<file path="src/rtl/intr_ack_ctrl.sv">
// Interrupt request/acknowledge controller: edge-latches 8 request lines, masks them,
// requests the CPU, decodes the acknowledged vector and tracks one in-service source.
module intr_ack_ctrl #(
    parameter logic [5:0] VEC_HI = 6'b111111
) (
    input  logic       clk,
    input  logic       reset,
    input  logic [7:0] intr_req,
    input  logic       intr_mask_we,
    input  logic [7:0] intr_mask_in,
    output logic [7:0] intr_selec,
    output logic       intr_irq,
    input  logic       intr_ack,
    input  logic [9:0] intr_dir_in,
    input  logic       intr_reti,
    output logic       intr_busy,
    output logic [2:0] intr_src,
    output logic       intr_err
);

    typedef enum logic [1:0] {
        IDLE = 2'd0,
        REQ  = 2'd1,
        SERV = 2'd2
    } state_t;

    state_t     r_state;
    state_t     w_nextState;
    logic [7:0] r_reqQ;
    logic [7:0] r_pend;
    logic [7:0] r_mask;
    logic [2:0] r_src;
    logic       r_err;

    logic [7:0] w_edge;
    logic [7:0] w_active;
    logic [2:0] w_idx;
    logic       w_ackValid;
    logic       w_ackTaken;
    logic       w_errNext;
    logic [7:0] w_clearMask;

    assign w_edge     = intr_req & ~r_reqQ;
    assign w_active   = r_pend & r_mask;
    assign w_idx      = intr_dir_in[3:1];
    assign w_ackValid = (intr_dir_in[9:4] == VEC_HI) && !intr_dir_in[0]
                        && r_pend[w_idx] && r_mask[w_idx];
    assign w_ackTaken = intr_ack && (r_state == REQ) && w_ackValid;
    // An ack is only legal in REQ with a good vector; reti only in SERV.
    assign w_errNext  = (intr_ack && ((r_state != REQ) || !w_ackValid))
                        || (intr_reti && (r_state != SERV));

    always_comb begin
        w_clearMask = 8'h00;
        if (w_ackTaken) begin
            w_clearMask[w_idx] = 1'b1;
        end
    end

    always_ff @(posedge clk) begin
        if (reset) begin
            r_state <= IDLE;
        end else begin
            r_state <= w_nextState;
        end
    end

    // req_q tracks the lines even in reset so a level held through reset is not an edge;
    // a same-cycle edge overrides the ack's clear so no request is lost.
    always_ff @(posedge clk) begin
        r_reqQ <= intr_req;
        if (reset) begin
            r_pend <= 8'h00;
            r_mask <= 8'h00;
            r_src  <= 3'd0;
            r_err  <= 1'b0;
        end else begin
            r_pend <= (r_pend & ~w_clearMask) | w_edge;
            if (intr_mask_we) begin
                r_mask <= intr_mask_in;
            end
            if (w_ackTaken) begin
                r_src <= w_idx;
            end
            r_err <= w_errNext;
        end
    end

    always_comb begin
        w_nextState = r_state;
        case (r_state)
            IDLE: if (|w_active) w_nextState = REQ;
            REQ: begin
                if (w_ackTaken) begin
                    w_nextState = SERV;
                end else if (!(|w_active)) begin
                    w_nextState = IDLE;
                end
            end
            SERV: if (intr_reti) w_nextState = IDLE;
            default: w_nextState = IDLE;
        endcase
    end

    always_comb begin
        intr_irq   = (r_state == REQ);
        intr_busy  = (r_state == SERV);
        intr_selec = (r_state != SERV) ? w_active : 8'h00;
    end

    assign intr_src = r_src;
    assign intr_err = r_err;

endmodule
</file>
<file path="config.mk">
export PLATFORM = ihp-sg13g2
export DESIGN_NAME = intr_ack_ctrl
export DESIGN_NICKNAME = d
export VERILOG_FILES = /design/src/rtl/intr_ack_ctrl.sv
export SDC_FILE = /design/constraint.sdc
export NUM_CORES = 1
export LEC_CHECK = 0
export BUFFER_PORTS_ARGS = -buffer_cell sg13g2_buf_4
export CAP_MARGIN = 20
export CORE_MARGIN = 35
export CORE_UTILIZATION = 57
export DETAILED_ROUTE_END_ITERATION = 10
export GPL_TIMING_DRIVEN = 0
export PLACE_DENSITY = 0.86
export SLEW_MARGIN = 10
export SYNTH_ARGS = -nofsm -noshare
export SYNTH_HDL_FRONTEND = slang
export SYNTH_SLANG_ARGS = --single-unit
</file>
<file path="constraint.sdc">
create_clock -name clk -period 3.4 [get_ports clk]
set_input_delay 1.02 -clock clk [delete_from_list [all_inputs] [get_ports clk]]
set_output_delay 1.02 -clock clk [all_outputs]
set_load 0.01 [all_outputs]
</file>
==> run summary, run 1 <==
Largest net degree at the start of global routing = 9
Setup WS post-layout = 1170 ps
Cell Area, Synth = 2860 µm²
Layout Nets = 287
P_leak = 0.0903 µW
Reg power frac = 66.7%
Register area share after synthesis = 51.3%
DRT Wirelength = 6540 µm
Most frequent cells in the layout = 52 x buf_4, 30 x dfrbpq_1, 30 x tiehi, 23 x nand2_1, 18 x a21oi_1
Setup crit end = r_pend[4]$_SDFF_PP0_
Routed vias/inst = 5.42
Gr usage total = 4.67%
Post-synthesis simple-gate area fraction = 23.6%
Reg clk slew, reported paths = 30 ps
Remaining antenna violation count = 0
Final instance area = 3870 µm²
Max Cap Viol = 0
Area post-placement = 3730 µm²
Worst-Margin Slew = 188 ps
Residual DRC = 0
CP Max Fanout = 8
Crit path from = intr_dir_in[1]
Comb pwr share = 9.7%
First-pass GRT wire length = 10200 µm
Final Hold Viols = 0
DR WL Metal4 = 232 µm
Core area = 4800 µm²
Setup Skew = 3.42 ps
Critical path launch point type = input pin
Synth unique cells = 26
CTS Hold Bufs = 0
Clock Sink Count = 30
Clock root cell = buf_4
# rows = 18
Critical Path RT = 3480 ps
PortBufs = 41
Initial Util = 59.7%
Die Ht = 141 µm
Post-synthesis mux area share = 5.19%
Switching share of power = 15.7%
Final max-slew violation count = 0
CTS tree = built
Synthesis-to-layout area growth = 35.1%
#FFs+latches synth = 30
CTS H-tree depth = 3
Number of I/O pins = 45
Share of layout cells above drive strength 1 = 21.9%
Hold crit path type = register to register
Via count = 1388
DRT Metal2 WL = 3510 µm
Worst skew pair latency = 210 ps
Area fraction in compound gates after synthesis = 11.7%
RSZ-0062 raised after global routing = no
Num CTS Buffers = 9
Synth warnings = 1
Post-CTS Resized = 0
NetSw = 118 µW
Worst Path Buf+Inv = 5
Wire length per cell = 25.6 µm
Post-DP HPWL = 5610 µm
Slowest CP cell = mux4_1
RR Startpoint = r_mask[2]$_SDFFE_PP0P_
VDD IR-drop max = 1.96 mV
FF-to-FF path depth = 7
Xor-xnor portion of the synthesized cell area = 0%
DIE AREA = 19900 µm²
Status = finished, final reports clean
Clock power share = 23.7%
Stages on the worst setup path = 10
Cell-by-cell trace of the critical path = buf_4 > buf_16 > buf_1 > mux4_1 > nand2_2 > a221oi_1 > buf_4 > buf_1 > and2_1 > a221oi_1
Crit. End Element = register
Inserted Diodes = 0
Vias in the first global route = 1491
Power Density = 194 nW/µm²
Pins over their fanout limit = 0
Final setup TNS = 0 ps
Worst reg2reg path endpoint = r_pend[4]$_SDFF_PP0_
Post-CTS Setup Bufs = 0
WP data arrival = 2310 ps
Crit path largest cell delay = 210 ps
Pint = 633 µW
Grt ovf = 0
Setup CP Type = input pin to register
DRT Pass-1 Iters = 4
Largest family of logic cells by synthesized area = simple AND/OR/NAND/NOR gates
Initial antenna violation count = 0
Die width = 141 µm
Syn avg cell area = 17.2 µm²
Minimum clock period = 2230 ps
Post-place setup slack = 981 ps
DR WL Metal3 = 2800 µm
RD Place Congestion = 0.568
Delay-heaviest family, CP = buffers and inverters
Initial detailed-routing violation count = 39
# Taps = 0
Max Fclk = 448 MHz
Longest Clk Path Bufs = 2
Worst reg-to-reg setup slack = 2080 ps
Most common cell after layout, fill and taps aside = buf_4
# setup viols final = 0
Final worst path period share = 65.6%
Syn Inst Count = 167
Rel. slew slack = 92.5%
[registers in the layout, summed over array words and instances (netlist names)]
| signal | flops |
|---|---|
| r_pend | 8 |
| r_reqQ | 8 |
| r_mask | 8 |
| intr_err | 1 |
| intr_src | 3 |
| r_state | 2 |
[metrics by stage]
stage               hold WS (ps)  utilization, %  cells  total power [µW]
floorplan                    252               -    196               542
global placement             271            76.5    237               572
detailed placement           285            77.7    245               577
CTS                          296            80.6    256               754
global route                 301            80.6    256               774
finish                       295            80.6    256               751
[synthesized netlist by cell type (all sizes together)]
cell    instances  share of area, %
mux2            4               2.5
tiehi           1              0.25
and4            3               1.5
nand2          24               6.2
dfrbpq         30                51
inv            10               1.9
nand3           4               1.3
o21ai           6               1.9
nor2           11               2.8
nor3            1              0.32
nand2b         13               4.1
a21oi          18               5.7
nor4            4               1.5
buf             9               6.0
nor2b          11               3.5
a22oi           2              0.76
and2            5               1.6
and3            1              0.44
a21o            3               1.3
a221oi          4               2.0
mux4            2               2.7
nand4           1              0.38
[how the worst min path moves through the flow]
| stage | depth (start not counted) | slack (ps) | start | endpoint |
|---|---|---|---|---|
| final | 1 | 290 | r_state[1]$_SDFFE_PP0P_ | r_state[0]$_SDFFE_PP0P_ |
| after global routing | 1 | 300 | r_state[1]$_SDFFE_PP0P_ | r_state[0]$_SDFFE_PP0P_ |
| after CTS | 1 | 300 | r_state[1]$_SDFFE_PP0P_ | r_state[0]$_SDFFE_PP0P_ |
| after detailed placement | 1 | 290 | r_state[1]$_SDFFE_PP0P_ | r_state[0]$_SDFFE_PP0P_ |
| after global placement | 1 | 270 | r_state[1]$_SDFFE_PP0P_ | r_state[0]$_SDFFE_PP0P_ |
| after floorplan | 1 | 250 | r_state[1]$_SDFFE_PP0P_ | r_state[0]$_SDFFE_PP0P_ |
[metal layers]
layer | share of wire (%) | global-route usage (%)
Metal5 | 0 | 0
Metal4 | 3.5 | 0
Metal3 | 43 | 7.27
Metal2 | 54 | 11.9
[power by group through the flow]
| stage | registers (µW) | logic (µW) | clock network [µW] |
|---|---|---|---|
| 2_1_floorplan | 502 | 39.8 | 0 |
| 3_3_place_gp | 504 | 67.4 | 0 |
| 3_5_place_dp | 505 | 71.7 | 0 |
| 4_1_cts | 501 | 72.0 | 182 |
| 5_1_grt | 502 | 79.3 | 193 |
| 6_report | 501 | 72.5 | 178 |
[area by class of cell]
cell class,instances,area [µm²]
fill,191,931
clock inverter,2,10.9
timing repair buffer,49,653
sequential,30,1470
multi-input combinational,117,1160
tie,30,218
buffer,9,172
inverter,10,54.4
clock buffer,9,131
[cell families after synthesis]
| kind of cell | after synthesis |
|---|---|
| AND/OR/NAND/NOR | 78 |
| AO/OA/AOI/OAI | 33 |
| flip-flops | 30 |
| buffers and inverters | 19 |
| multiplexers | 6 |
| other | 1 |
(Power assumes the default switching activity.)
==> inputs of run 2 (changes only) <==
- CORE_UTILIZATION: 57 -> 53
- PLACE_DENSITY: 0.86 -> 0.81
- clock period: 3.4 -> 2.3 ns (I/O delays scaled with it)
==> run summary, run 2 (synthesized netlist as in run 1, its figures left out) <==
RD Place Congestion = 0.562
Max Cap Viol = 0
Power Density = 287 nW/µm²
Most frequent cells in the layout = 52 x buf_4, 30 x dfrbpq_1, 30 x tiehi, 23 x nand2_1, 18 x a21oi_1
Final Hold Viols = 0
# setup viols final = 0
Reg clk slew, reported paths = 40 ps
RR Startpoint = r_mask[2]$_SDFFE_PP0P_
CTS Hold Bufs = 0
DIE AREA = 20600 µm²
Die width = 144 µm
Post-CTS Setup Bufs = 0
# Taps = 0
DRT Pass-1 Iters = 4
Residual DRC = 0
WP data arrival = 1990 ps
Area post-placement = 3730 µm²
Clock root cell = buf_4
CTS H-tree depth = 3
Post-CTS Resized = 0
Setup CP Type = input pin to register
Vias in the first global route = 1505
Area of the multi-input gates = 1160 µm²
Worst-Margin Slew = 183 ps
Core area = 5000 µm²
Remaining antenna violation count = 0
P_leak = 0.0975 µW
Hold crit path type = register to register
Hold path depth = 1
Rel. slew slack = 92.7%
Worst reg-to-reg setup slack = 1010 ps
Grt ovf = 0
Wire length per cell = 25.9 µm
CP Max Fanout = 8
Largest net degree at the start of global routing = 9
Worst reg2reg path endpoint = r_pend[4]$_SDFF_PP0_
Layout Nets = 287
Via count = 1430
Largest registers = r_mask (8), r_pend (8), r_reqQ (8)
Critical path launch point type = input pin
VDD IR-drop max = 2.60 mV
Share of layout cells above drive strength 1 = 21.9%
Storage element area = 1470 µm²
Setup WS post-layout = 400 ps
PortBufs = 41
DRT Wirelength = 6630 µm
Crit path from = intr_dir_in[1]
Synthesis-to-layout area growth = 35.1%
Final max-slew violation count = 0
Post-Route Utilization = 77.5%
Routed vias/inst = 5.59
Minimum clock period = 1900 ps
Worst skew pair latency = 220 ps
Initial detailed-routing violation count = 55
Pins over their fanout limit = 0
Post-DP HPWL = 5720 µm
Num CTS Buffers = 9
Final instance area = 3870 µm²
Crit. End Element = register
Most common cell after layout, fill and taps aside = buf_4
Final worst path period share = 82.6%
Final setup TNS = 0 ps
Worst hold endpoint = r_state[0]$_SDFFE_PP0P_
CTS tree = built
First-pass GRT wire length = 10100 µm
Max Fclk = 526 MHz
Die Ht = 144 µm
Post-place setup slack = 197 ps
# rows = 18
HP Start = r_state[1]$_SDFFE_PP0P_
RSZ-0062 raised after global routing = no
Clock Sink Count = 30
Critical Path RT = 2390 ps
Initial Util = 57.3%
Setup Skew = 4.31 ps
Initial antenna violation count = 0
Gr usage total = 4.62%
Inserted Diodes = 0
FILL cells = 219
Longest Clk Path Bufs = 2
FF-to-FF path depth = 7
Number of I/O pins = 45
Status = finished, final reports clean
==> run 2: cell counts in the layout (fill, tap and decap cells not counted) <==
Identical to the previous run, type by type.
==> run 2: worst max-delay path: stages <==
cell and delay [ps]:
buf_4 90, buf_16 70, buf_1 170, mux4_1 220
nand2_2 60, a221oi_1 160, buf_4 140, buf_1 160
and2_1 150, a221oi_1 70
==> run 2: cell type report <==
type                            instances  area share, %
Buffer                                  9           4.45
Clock buffer                            9           3.38
Clock inverter                          2          0.281
Inverter                               10           1.41
Multi-Input combinational cell        117           30.0
Sequential cell                        30           38.0
Tie cell                               30           5.63
Timing Repair Buffer                   49           16.9
==> run 2: layer usage <==
layer	vias to the layer above	GRT usage (%)	wire length, µm
Metal5	-	0	0
Metal4	0	0.133	273
Metal3	41	7.50	3030
Metal2	647	11.3	3330
Metal1	742	-	-
==> run 2: how the worst max path moves through the flow <==
stage / endpoint / depth (start not counted) / slack, ps
global placement: r_pend[4]$_SDFF_PP0_ / 8 / 590
floorplan: r_pend[4]$_SDFF_PP0_ / 7 / 730
detailed placement: r_pend[4]$_SDFF_PP0_ / 10 / 200
finish: r_pend[4]$_SDFF_PP0_ / 10 / 400
global route: r_pend[4]$_SDFF_PP0_ / 10 / 300
CTS: r_pend[4]$_SDFF_PP0_ / 10 / 420
==> run 2: metrics by stage <==
stage                     total power (µW)  std cells  hold WS (ps)
final                                 1110        256           291
after global routing                  1150        256           301
after CTS                             1120        256           287
after detailed placement               852        245           275
after global placement                 845        237           273
after floorplan                        801        196           252
==> run 2: where the power goes <==
group,switching [µW],internal [µW]
registers,11.3,728
logic,44.1,62.4
clock network,120,145
total,176,936
